`config.mk`:
```
export PLATFORM = asap7
export DESIGN_NAME = output_stage_fifo
export DESIGN_NICKNAME = d
export VERILOG_FILES = /design/src/rtl/output_stage_fifo.sv
export SDC_FILE = /design/constraint.sdc
export NUM_CORES = 1
export LEC_CHECK = 0
export BUFFER_PORTS_ARGS = -buffer_cell BUFx3_ASAP7_75t_R
export CAP_MARGIN = 40
export CORE_ASPECT_RATIO = 2
export CORE_MARGIN = 1.5
export CORE_UTILIZATION = 45
export CORNER = BC
export DETAILED_ROUTE_END_ITERATION = 6
export PLACE_DENSITY = 0.73
export SETUP_SLACK_MARGIN = 15.0
export SLEW_MARGIN = 5
export SYNTH_ARGS = -nofsm -noshare
export SYNTH_HDL_FRONTEND = slang
export SYNTH_SLANG_ARGS = --single-unit
```
`constraint.sdc`:
```
# times in ps, capacitances in fF
create_clock -name clk -period 190 [get_ports clk]
set_input_delay 47.5 -clock clk [delete_from_list [all_inputs] [get_ports clk]]
set_output_delay 47.5 -clock clk [all_outputs]
set_load 1 [all_outputs]
```
`src/rtl/output_stage_fifo.sv`:
```
// output_stage_fifo: decodes accepted RXA/TXE ops into host-bound and
// network-bound words and queues each stream in its own first-word
// fall-through FIFO with valid/ready handshakes on both outputs.
// Optional build macro OUTPUT_STAGE_ERR_CNT_EN adds a 16-bit saturating
// parity-error counter on err_count_out; without it the port is tied to 0.

module output_stage_fifo_buf #(
    parameter int width = 32,
    parameter int depth = 4
) (
    input  logic                     clk,
    input  logic                     reset,
    input  logic                     push,
    input  logic [width-1:0]         push_data,
    input  logic                     pop_ready,
    output logic                     valid,
    output logic [width-1:0]         head,
    output logic [$clog2(depth):0]   count
);
    localparam int AW = $clog2(depth);
    localparam int CW = AW + 1;

    logic [width-1:0] mem [depth];
    logic [AW-1:0]    wr_ptr;
    logic [AW-1:0]    rd_ptr;
    logic [CW-1:0]    cnt;
    logic             pop;

    // Head word falls through from the read pointer; pop only when something is there.
    always_comb begin
        valid = (cnt != '0);
        head  = mem[rd_ptr];
        count = cnt;
        pop   = valid && pop_ready;
    end

    // Storage, pointers and occupancy; mem is cleared so the head is never X.
    always_ff @(posedge clk) begin
        if (reset) begin
            wr_ptr <= '0;
            rd_ptr <= '0;
            cnt    <= '0;
            for (int i = 0; i < depth; i++) begin
                mem[i] <= '0;
            end
        end else begin
            if (push) begin
                mem[wr_ptr] <= push_data;
                wr_ptr      <= wr_ptr + AW'(1);
            end
            if (pop) begin
                rd_ptr <= rd_ptr + AW'(1);
            end
            case ({push, pop})
                2'b10:   cnt <= cnt + CW'(1);
                2'b01:   cnt <= cnt - CW'(1);
                default: cnt <= cnt;
            endcase
        end
    end
endmodule

module output_stage_fifo #(
    parameter int data_size = 32,
    parameter int tag_size  = 8,
    parameter int depth     = 4
) (
    input  logic                          clk,
    input  logic                          reset,
    input  logic                          in_valid_in,
    output logic                          in_ready_out,
    input  logic [1:0]                    opcode_in,
    input  logic                          soft_error_in,
    input  logic [data_size-1:0]          tx_data_in,
    input  logic [data_size+tag_size-1:0] tx_data_plus_tag_in,
    input  logic                          tag_match_in,
    input  logic [data_size-1:0]          rx_data_in,
    input  logic [data_size+tag_size-1:0] ndt_in,
    input  logic                          host_ready_in,
    output logic                          host_valid_out,
    output logic [data_size-1:0]          host_data_out,
    input  logic                          network_ready_in,
    output logic                          network_valid_out,
    output logic [data_size+tag_size-1:0] ndt_out,
    output logic                          network_ack_out,
    output logic                          parity_error_out,
    output logic [$clog2(depth):0]        host_count_out,
    output logic [$clog2(depth):0]        net_count_out,
    output logic [15:0]                   err_count_out
);
    localparam int CW = $clog2(depth) + 1;
    localparam int NW = data_size + tag_size;
    localparam logic [CW-1:0] FULL = CW'(depth);
    localparam logic [1:0] OP_RXA = 2'b10;
    localparam logic [1:0] OP_TXE = 2'b01;

    logic                 acc_p0;
    logic                 ack_c_p0;
    logic                 host_push_p0;
    logic                 net_push_p0;
    logic [data_size-1:0] host_word_p0;
    logic [NW-1:0]        net_word_p0;
    logic                 ack_p1;
    logic                 perr_p1;

    // Accept gating and op decode into the two output streams.
    always_comb begin
        in_ready_out = (host_count_out < FULL) && (net_count_out < FULL);
        acc_p0       = in_valid_in && in_ready_out;
        ack_c_p0     = tag_match_in && (opcode_in == OP_RXA);
        host_push_p0 = acc_p0 && (soft_error_in || ack_c_p0);
        host_word_p0 = (soft_error_in || ack_c_p0) ? tx_data_in : rx_data_in;
        net_push_p0  = acc_p0 && (ack_c_p0 || (!soft_error_in && (opcode_in == OP_TXE)));
        net_word_p0  = (ack_c_p0 || (opcode_in == OP_RXA)) ? tx_data_plus_tag_in : ndt_in;
    end

    output_stage_fifo_buf #(.width(data_size), .depth(depth)) u_host_fifo (
        .clk       (clk),
        .reset     (reset),
        .push      (host_push_p0),
        .push_data (host_word_p0),
        .pop_ready (host_ready_in),
        .valid     (host_valid_out),
        .head      (host_data_out),
        .count     (host_count_out)
    );

    output_stage_fifo_buf #(.width(NW), .depth(depth)) u_net_fifo (
        .clk       (clk),
        .reset     (reset),
        .push      (net_push_p0),
        .push_data (net_word_p0),
        .pop_ready (network_ready_in),
        .valid     (network_valid_out),
        .head      (ndt_out),
        .count     (net_count_out)
    );

    // One-cycle ack and parity-error pulses registered after the accept cycle.
    always_ff @(posedge clk) begin
        if (reset) begin
            ack_p1  <= 1'b0;
            perr_p1 <= 1'b0;
        end else begin
            ack_p1  <= acc_p0 && ack_c_p0;
            perr_p1 <= acc_p0 && soft_error_in;
        end
    end

    assign network_ack_out  = ack_p1;
    assign parity_error_out = perr_p1;

`ifdef OUTPUT_STAGE_ERR_CNT_EN
    logic [15:0] err_cnt_p1;

    function automatic logic [15:0] sat_inc16(input logic [15:0] v);
        return (v == 16'hFFFF) ? v : v + 16'd1;
    endfunction

    // Saturating count of accepted ops that carried a parity error.
    always_ff @(posedge clk) begin
        if (reset) begin
            err_cnt_p1 <= 16'h0000;
        end else if (acc_p0 && soft_error_in) begin
            err_cnt_p1 <= sat_inc16(err_cnt_p1);
        end
    end

    assign err_count_out = err_cnt_p1;
`else
    assign err_count_out = 16'h0000;
`endif
endmodule

```
==> run metrics, run 1 <==
largest net degree at the start of global routing 48; worst clock skew 6.215 ps; post-route DRC violation count 0; die area 671.8 um^2; Hold Crit Start reset; synth warn 1; CTS H-tree lvls 1; FF/Latch Area 89.90 um^2; placed cell count 2334; Syn Inst Count 1912; R2R depth 8; # nets final 2411; # diodes 0; Max Freq 3594 MHz; switching share of power 27.26%; synth unique cells 34; CTS tree built; Power per Cell Area 18840 mW/mm^2; Final Wtd Congestion 0.5481; synthesized flop and latch total 308; Final Hold Viols 0; first-pass detailed-route iteration total 4; start of the worst register-to-register path u_host_fifo.count[2]; Placement Setup Slack -23.23 ps; CTS buffer count 16; Core Util, Final 58.41%; crit path cell chain BUFx6f, BUFx12f, NAND2x1, OA211x2, AO21x1, BUFx3; cell count of the worst hold path 3; clock network power share 30.7%; fin crit share 146.5%; Slowest-stage cell, CP DFFHQNx3; final setup margin -88.27 ps; Layout Cells excl Fill 2503; Final Max Slew Viols 0; Crit Path Category flop to output pin; WP data arrival 231 ps; P_int 4091 uW; combinational share of power 22.0%; DR vias/cell 7.253; fraction of final layout cells sized beyond drive strength 1 39.52%; Rel. slew slack 57.48%; GRT overflow 0; Starting Density 45.62%; sequential cell area fraction in the yosys report 38.53%; area share of the largest cell type after synthesis 38.53%; synthesized area per cell 0.1219 um^2; Port Buffers 203; NetSw 1533 uW; CP Max Fanout 18; Worst Path Required 143 ps; slowest cell delay on critical path 52 ps; area of the multi-input gates 127.4 um^2; R2R Setup Slk -24 ps; Worst R2R End u_host_fifo.mem[0][3]; first-pass GRT wire length 8.942 mm; clock sinks 308; failing checks setup timing; Cell Area, Synth 233.1 um^2; total wire length 6.133 mm; worst-margin pin slew 136.1 ps; crit path time final 278.3 ps; core area 511.0 um^2; DR WL M3 3.356 mm; Async SR Flop Fraction 0%; GRT Resource Usage Total 10.23%; routed wl M4 659 um; most frequent cells after synthesis AO21x1, DFFHQNx1, AND3x1; Final setup viols 369; CTS root buf BUFx8; ANT nets after route 0; WHS Endpoint u_host_fifo.wr_ptr[0]; DR WL/cell 2.450 um; max_cap viols 0; CTS Buffer Depth 3; clock latency on the worst-skew pair 66 ps; Max VDD drop 15.02 mV; RSZ-0062 raised after global routing yes; wl on M2 2.004 mm; Chip Height 35.19 um; post-DP HPWL 3.857 mm; Die Wd 19.09 um; Synth area leaders DFFHQNx1, AO21x1, AND3x1; post-route cell area 298.5 um^2; placed standard-cell area 262.8 um^2; LEAKAGE 0.2362 uW; Ports 252; count leader, synth AO21x1; DRT iter0 DRCs 364; sequential share of power 47.3%; Row Count 118; CP Launch Type flop; outcome finished, violations left; top_reg_cell synth DFFHQNx1; vias in the first global route 16780; fill count 2443; Worst Setup End Kind output pin; P&R area growth vs syn 28.04%; via count 18160; Worst-path clk slew 17 ps; Hold Crit Class input pin to flop; Yosys top cell by area DFFHQNx1
-- worst max path at each step --
stage / start / endpoint / slack (ps) / depth (start not counted)
4_1_cts: flop / ndt_out[14] / -85 / 6
5_1_grt: flop / ndt_out[14] / -93 / 6
3_3_place_gp: in_valid_in / u_host_fifo.mem[1][14] / -22 / 7
6_report: flop / ndt_out[14] / -88 / 6
3_5_place_dp: in_valid_in / u_host_fifo.mem[1][14] / -23 / 7
2_1_floorplan: u_host_fifo.count[2] / u_host_fifo.mem[0][10] / -6 / 8
-- cells by family after synthesis --
family / synth area share [%]
buf+inv: 9.614
xor+xnor: 0.3440
other cells: 0.01877
compound gates: 27.70
simple gates: 23.79
flops: 38.53
-- layer usage --
layer	GRT usage, %	vias to the layer above	share of wire (%)
M3	23.90	1098	55
M1	-	7024	-
M2	20.69	9951	33
M4	2.805	82	11
M6	0	0	0
M5	1.616	0	1.8
M7	0	-	0
-- cells in the final DEF (no fill, tap or decap), types with 8 or more instances in the layout --
cell type | synthesis | layout
AO21x1 | 315 | 314
DFFHQNx1 | 308 | 304
BUFx3 | 10 | 264
AND3x1 | 199 | 199
NOR2x1 | 187 | 180
INVx1 | 163 | 155
BUFx6f | 2 | 119
OA21x2 | 108 | 108
OAI21x1 | 106 | 106
OA211x2 | 75 | 75
NAND2x1 | 79 | 73
BUFx12f | 5 | 55
BUFx2 | 160 | 44
AND2x4 | 1 | 39
OR2x2 | 35 | 35
AO21x2 | 28 | 29
NOR3x2 | 0 | 24
AND2x2 | 56 | 18
TIELOx1 | 1 | 16
BUFx4f | 7 | 15
BUFx16f | 0 | 14
INVx2 | 2 | 9
NOR3x1 | 32 | 8
-- power by group through the flow --
stage / Clock [uW] / Combinational [uW] / Sequential (uW)
5_1_grt: 1800 / 1280 / 2660
3_3_place_gp: 0 / 1030 / 2730
4_1_cts: 1740 / 1180 / 2660
6_report: 1730 / 1240 / 2660
3_5_place_dp: 0 / 1040 / 2730
2_1_floorplan: 0 / 727 / 2730
-- critical path: cells and delay by family (launching register included) --
family,cells,cell delay [ps]
buffers and inverters,3,53
AO/OA/AOI/OAI,2,42
flip-flops,1,52
AND/OR/NAND/NOR,1,8
-- layout make-up --
cell class,count,share of cell area [%]
clock buffers,25,2.013
multi-input cells,1253,42.67
tie cells,16,0.2345
inverters,165,2.482
flip-flops and latches,308,30.12
well taps,236,2.306
clock inverters,2,0.05862
repair buffers,498,20.11
-- timing repair --
action | CTS | global route
hold buffers | 35 | 0
gates cloned | 43 | 16
pin swaps | 10 | 52
endpoints found under the hold margin | 99 | 0
setup buffers | 31 | 18
setup endpoints to repair | 372 | 378
resized for setup | 193 | 116
-- flip-flops by register name, summed over array words and instances, names as in the netlist, 2 cells and up, named ones only --
register,flops
u_net_fifo.wr_ptr,2
u_net_fifo.count,3
u_net_fifo.rd_ptr,2
u_host_fifo.wr_ptr,2
u_host_fifo.mem,128
u_host_fifo.count,3
u_host_fifo.rd_ptr,2
u_net_fifo.mem,160
-- through the flow --
stage               setup TNS, ps  hold WS (ps)  total power, uW
floorplan                  -820.1         42.34             3458
global placement            -4496         43.64             3765
detailed placement          -4741         44.36             3775
CTS                         -9241        0.3009             5577
global route               -12622        0.9209             5749
finish                     -10385         6.030             5624
No activity file was read; power rests on OpenSTA's default activity.
==> run 2: changes to the inputs <==
--- a/config.mk
+++ b/config.mk
@@ -12,7 +12,8 @@
 export CORE_UTILIZATION = 45
 export CORNER = BC
 export DETAILED_ROUTE_END_ITERATION = 6
-export PLACE_DENSITY = 0.73
+export PLACE_DENSITY = 0.71
+export REMOVE_ABC_BUFFERS = 1
 export SETUP_SLACK_MARGIN = 15.0
 export SLEW_MARGIN = 5
 export SYNTH_ARGS = -nofsm -noshare
==> constraint.sdc (replaced) <==
# times in ps, capacitances in fF
create_clock -name clk -period 330 [get_ports clk]
set_input_delay 82.5 -clock clk [delete_from_list [all_inputs] [get_ports clk]]
set_output_delay 82.5 -clock clk [all_outputs]
set_load 1 [all_outputs]
==> run 2 against run 1 <==
Effect of this change: total power decreased by 44%; flip-flop and latch count unchanged; the run now ends clean; sequential share of layout area is 4.5 points higher.
==> run metrics, run 2 (synthesis gave the netlist of run 1 again) <==
outcome completed (was finished, violations left); Chip Height 35.19 um (unchanged); post-DP HPWL 3.484 mm (was 3.857 mm); WP data arrival 235 ps (was 231 ps); crit path cell chain INVx1, BUFx5, OA211x2, AO21x1, BUFx3 (was BUFx6f, BUFx12f, NAND2x1, OA211x2, AO21x1, BUFx3); slowest cell delay on critical path 47 ps (was 52 ps); FF/Latch Area 89.87 um^2 (was 89.90 um^2); via count 16630 (was 18160); clock latency on the worst-skew pair 66 ps (about the same); R2R Setup Slk 85 ps (was -24 ps); post-route DRC violation count 0 (unchanged); die area 671.8 um^2 (unchanged); Worst Path Required 248 ps (was 143 ps); GRT Resource Usage Total 8.874% (was 10.23%); Power per Cell Area 12080 mW/mm^2 (was 18840 mW/mm^2); R2R depth 6 (was 8); Starting Density 45.62% (unchanged); fraction of final layout cells sized beyond drive strength 1 30.49% (was 39.52%); worst clock skew 6.476 ps (was 6.215 ps); commonest non-fill, non-tap cell in the layout AO21x1 (unchanged); max FFs per register 160 (unchanged); Most flops, register u_net_fifo.mem (unchanged); Hold Crit Class input pin to flop (unchanged); DR WL/cell 2.312 um (was 2.450 um); core area 511.0 um^2 (unchanged); clock sinks 308 (unchanged); CP Max Fanout 40 (was 18); CTS buffer count 15 (was 16); CTS Buffer Depth 3 (unchanged); area of the multi-input gates 121.0 um^2 (was 127.4 um^2); Crit Path Category flop to output pin (unchanged); Worst-path clk slew 16 ps (was 17 ps); DRT iter0 DRCs 374 (was 364); hold bufs inserted after CTS 0 (was 35); WHS Endpoint parity_error_out (was u_host_fifo.wr_ptr[0]); vias in the first global route 15020 (was 16780); Hold Crit Start soft_error_in (was reset); placed standard-cell area 249.6 um^2 (was 262.8 um^2); LEAKAGE 0.1833 uW (was 0.2362 uW); Port Buffers 203 (unchanged); crit path time final 317.7 ps; largest net degree at the start of global routing 84 (was 48); start of the worst register-to-register path u_host_fifo.count[2] (unchanged); Core Util, Final 50.85% (was 58.41%); CTS root buf BUFx8 (unchanged); total wire length 5.261 mm (was 6.133 mm); cell count of the worst hold path 2 (was 3); Worst R2R End u_host_fifo.mem[0][8] (was u_host_fifo.mem[0][3]); RSZ-0062 raised after global routing yes (unchanged); first-pass GRT wire length 7.814 mm (was 8.942 mm); Ports 252 (unchanged); Row Count 118 (unchanged); Final Wtd Congestion 0.5378 (was 0.5481); # diodes 0 (unchanged); placed cell count 2238 (was 2334); first-pass detailed-route iteration total 4 (unchanged); fin crit share 96.29%; CTS H-tree lvls 1 (unchanged); Slowest-stage cell, CP OA211x2 (was DFFHQNx3); top flop regs u_net_fifo.mem: 160 flops, u_host_fifo.mem: 128 flops (unchanged); Final Hold Viols 0 (unchanged); Max VDD drop 8.522 mV (was 15.02 mV); Worst Setup End Kind output pin (unchanged); Layout Cells excl Fill 2276 (was 2503); Final setup viols 0 (was 369); most frequent cells in the layout AO21x1, DFFHQNx1, BUFx3 (unchanged); P&R area growth vs syn 11.47% (was 28.04%); worst-margin pin slew 240.8 ps (was 136.1 ps); max_cap viols 0 (unchanged); Max Freq 3147 MHz; fill count 2548 (was 2443); total power 3139 uW (was 5624 uW); # nets final 2184 (was 2411); GRT overflow 0 (unchanged); CTS tree built (unchanged); ANT nets after route 0 (unchanged); DR vias/cell 7.306 (was 7.253); Final Max Slew Viols 0 (unchanged); CP Launch Type flop (unchanged); post-route cell area 259.8 um^2 (was 298.5 um^2); Rel. slew slack 24.75% (was 57.48%); Die Wd 19.09 um (unchanged)
[run 2: metal layers]
layer  routed length, um  global-route usage, %
M2                  1855                  19.06
M3                  2725                  19.61
M4                   575                  2.453
M5                   104                  1.621
M6                     0                      0
M7                     0                      0
[run 2: power by group]
| group | internal (uW) | switching [uW] |
|---|---|---|
| combinational | 264 | 296 |
| clock | 558 | 497 |
| sequential | 1480 | 40.6 |
| total | 2310 | 834 |
[run 2: worst max path at each step]
stage,from,cells after the start,endpoint
global route,flop,5,ndt_out[6]
detailed placement,reset,7,u_host_fifo.mem[0][3]
global placement,reset,7,u_host_fifo.mem[0][3]
CTS,flop,5,ndt_out[21]
floorplan,flop,2,ndt_out[0]
finish,flop,5,ndt_out[6]
[run 2: layout make-up]
class	count	area share [%]
clock buffers	24	2.480
clock inverters	2	0.1010
inverters	165	2.789
multi-input cells	1252	46.56
flip-flops and latches	308	34.59
well taps	236	2.649
tie cells	16	0.2694
repair buffers	273	10.56
[run 2: critical path: cells and delay by family (launching register included)]
| kind | cells | cell delay, ps |
|---|---|---|
| AOI/OAI and AO/OA | 2 | 65 |
| buffers and inverters | 3 | 44 |
| DFF | 1 | 41 |
[run 2: through the flow]
| stage | worst slack (ps) | hold WS (ps) | TNS, ps |
|---|---|---|---|
| 3_5_place_dp | 40.06 | 44.50 | 0 |
| 4_1_cts | 8.348 | 23.31 | 0 |
| 2_1_floorplan | -230.5 | 42.48 | -28838 |
| 3_3_place_gp | 41.01 | 43.87 | 0 |
| 5_1_grt | 3.764 | 23.07 | 0 |
| 6_report | 12.25 | 27.36 | 0 |
[run 2: timing repair]
item	4_1_cts	5_1_grt
setup buffers	3	5
pin swaps	0	9
endpoints found under the setup margin	67	70
gates resized for setup	8	32
gates cloned	0	3
==> run 3: changes to the inputs <==
==> constraint.sdc (replaced) <==
# times in ps, capacitances in fF
create_clock -name clk -period 330 [get_ports clk]
set_input_delay 66 -clock clk [delete_from_list [all_inputs] [get_ports clk]]
set_output_delay 66 -clock clk [all_outputs]
set_load 1 [all_outputs]
==> run 3 against run 2 <==
Effect of this change: utilization is 0.69 points lower; total power decreased by 2.4%; global-route usage rose by 0.089 points; non-clock buffer count down 10; via count about the same; sequential share of layout area increased by 0.47 points; clock power down 6%; hold slack worse by 17 ps; largest power group unchanged; final cell count fell by 0.48%; first-iteration DRC count shrank 11%; routed wire length is 1.5% lower.
==> run metrics, run 3 (synthesis gave the netlist of run 1 again) <==
outcome completed (unchanged); Hold Crit Start soft_error_in (unchanged); WHS Endpoint parity_error_out (unchanged); start of the worst register-to-register path u_host_fifo.count[2] (unchanged); RSZ-0062 raised after global routing yes (unchanged); DR vias/cell 7.335 (was 7.306); top flop regs u_net_fifo.mem: 160 flops, u_host_fifo.mem: 128 flops (unchanged); vias in the first global route 15490 (was 15020); DR WL/cell 2.288 um (was 2.312 um); worst-margin pin slew 191.3 ps (was 240.8 ps); fin crit share 93.75% (was 96.29%); LEAKAGE 0.1759 uW (was 0.1833 uW); fraction of final layout cells sized beyond drive strength 1 30.06% (was 30.49%); Max VDD drop 9.649 mV (was 8.522 mV); core area 511.0 um^2 (unchanged); die area 671.8 um^2 (unchanged); P&R area growth vs syn 9.958% (was 11.47%); CTS root buf BUFx8 (unchanged); Slowest-stage cell, CP DFFHQNx3 (was OA211x2); DRT iter0 DRCs 332 (was 374); Worst Path Required 264 ps (was 248 ps); placed standard-cell area 249.1 um^2 (was 249.6 um^2); WP data arrival 243 ps (was 235 ps); Worst R2R End u_net_fifo.mem[1][39] (was u_host_fifo.mem[0][8]); Crit Path Category flop to output pin (unchanged); Final Wtd Congestion 0.5231 (was 0.5378); CTS tree built (unchanged); post-route DRC violation count 0 (unchanged); CTS Buffer Depth 3 (unchanged); Worst Setup End Kind output pin (unchanged); Chip Height 35.19 um (unchanged); GRT overflow 0 (unchanged); commonest non-fill, non-tap cell in the layout AO21x1 (unchanged); max_cap viols 0 (unchanged); hold bufs inserted after CTS 0 (unchanged); R2R Setup Slk 82 ps (was 85 ps); clock latency on the worst-skew pair 67 ps (was 66 ps); CTS H-tree lvls 1 (unchanged); Core Util, Final 50.16% (was 50.85%); Final setup viols 0 (unchanged); GRT Resource Usage Total 8.962% (was 8.874%); CTS buffer count 16 (was 15); crit path cell chain BUFx6f, OA211x2, AO21x1, BUFx3 (was INVx1, BUFx5, OA211x2, AO21x1, BUFx3); # diodes 0 (unchanged); via count 16610 (was 16630); Starting Density 45.62% (unchanged); Power per Cell Area 11950 mW/mm^2 (was 12080 mW/mm^2); Port Buffers 203 (unchanged); ANT nets after route 0 (unchanged); R2R depth 5 (was 6); slowest cell delay on critical path 62 ps (was 47 ps); cell count of the worst hold path 2 (unchanged); Most flops, register u_net_fifo.mem (unchanged); first-pass GRT wire length 7.958 mm (was 7.814 mm); Ports 252 (unchanged); crit path time final 309.4 ps (was 317.7 ps); max FFs per register 160 (unchanged); Die Wd 19.09 um (unchanged); largest net degree at the start of global routing 67 (was 84); clock sinks 308 (unchanged); Max Freq 3232 MHz (was 3147 MHz); Hold Crit Class input pin to flop (unchanged); post-DP HPWL 3.426 mm (was 3.484 mm); # nets final 2175 (was 2184); CP Max Fanout 35 (was 40); Row Count 118 (unchanged); first-pass detailed-route iteration total 4 (unchanged); CP Launch Type flop (unchanged); post-route cell area 256.3 um^2 (was 259.8 um^2); most frequent cells in the layout AO21x1, DFFHQNx1, BUFx3 (unchanged); Rel. slew slack 40.22% (was 24.75%); total wire length 5.182 mm (was 5.261 mm); worst clock skew 7.253 ps (was 6.476 ps); Final Hold Viols 0 (unchanged); Final Max Slew Viols 0 (unchanged); Worst-path clk slew 15 ps (was 16 ps)
run 3: cell types whose count changed in the layout (fill, tap and decap cells not counted), moves of 2 or more:
| cell | delta |
|---|---|
| NAND2x1 | +2 |
| BUFx2 | -2 |
| BUFx24 | -2 |
| BUFx3 | +5 |
| INVx3 | +2 |
| BUFx4f | -3 |
| BUFx12f | -10 |
| BUFx12 | -2 |
| NAND2x2 | -2 |
| BUFx6f | +3 |
run 3: report_power, final:
| group | total, uW | switching (uW) | internal [uW] |
|---|---|---|---|
| logic | 543 | 291 | 252 |
| clock network | 993 | 499 | 494 |
| registers | 1530 | 42.2 | 1480 |
| total | 3060 | 832 | 2230 |
run 3: worst max-delay path, delay by kind of cell, from the launching register on:
kind | cells | cell delay, ps
flip-flops | 1 | 62
buffers and inverters | 2 | 41
AO/OA/AOI/OAI | 2 | 53
run 3: through the flow:
stage | TNS (ps) | hold WS, ps | total power, uW | setup WS [ps] | cells
finish | 0 | 10.27 | 3062 | 20.61 | 2265
global placement | 0 | 43.44 | 2108 | 47.65 | 2231
global route | 0 | 5.526 | 3136 | 14.73 | 2265
CTS | 0 | 2.858 | 3074 | 15.18 | 2259
floorplan | -25560 | 42.48 | 1927 | -214.0 | 1741
detailed placement | 0 | 44.98 | 2115 | 45.86 | 2232
run 3: worst max-delay path by stage:
stage	from	slack, ps	depth (start not counted)	to
CTS	flop	15	5	ndt_out[6]
global route	flop	15	5	ndt_out[35]
finish	flop	21	4	ndt_out[17]
global placement	reset	48	7	u_net_fifo.mem[1][39]
detailed placement	reset	46	7	u_net_fifo.mem[1][39]
floorplan	flop	-214	2	ndt_out[0]
run 3: area by class of cell:
type | count | area [um^2]
tap | 236 | 6.882
inverter | 165 | 7.261
tie | 16 | 0.6998
clock inverter | 4 | 0.6124
sequential | 308 | 89.87
clock buffer | 21 | 5.715
timing repair buffer | 263 | 24.41
multi-input combinational | 1252 | 120.9
fill | 2561 | 254.7
run 3: what timing repair did:
action	CTS	global route
setup buffers	2	6
endpoints found under the setup margin	67	24
gates resized for setup	1	4
pin swaps	1	4
run 3: metal layers:
metal | GRT usage, % | vias to the layer above | wire [um]
M1 | - | 6570 | -
M2 | 19.34 | 9068 | 1876
M3 | 19.85 | 896 | 2654
M4 | 2.389 | 78 | 552
M5 | 1.563 | 2 | 98
M6 | 0 | 0 | 0
M7 | 0 | - | 0
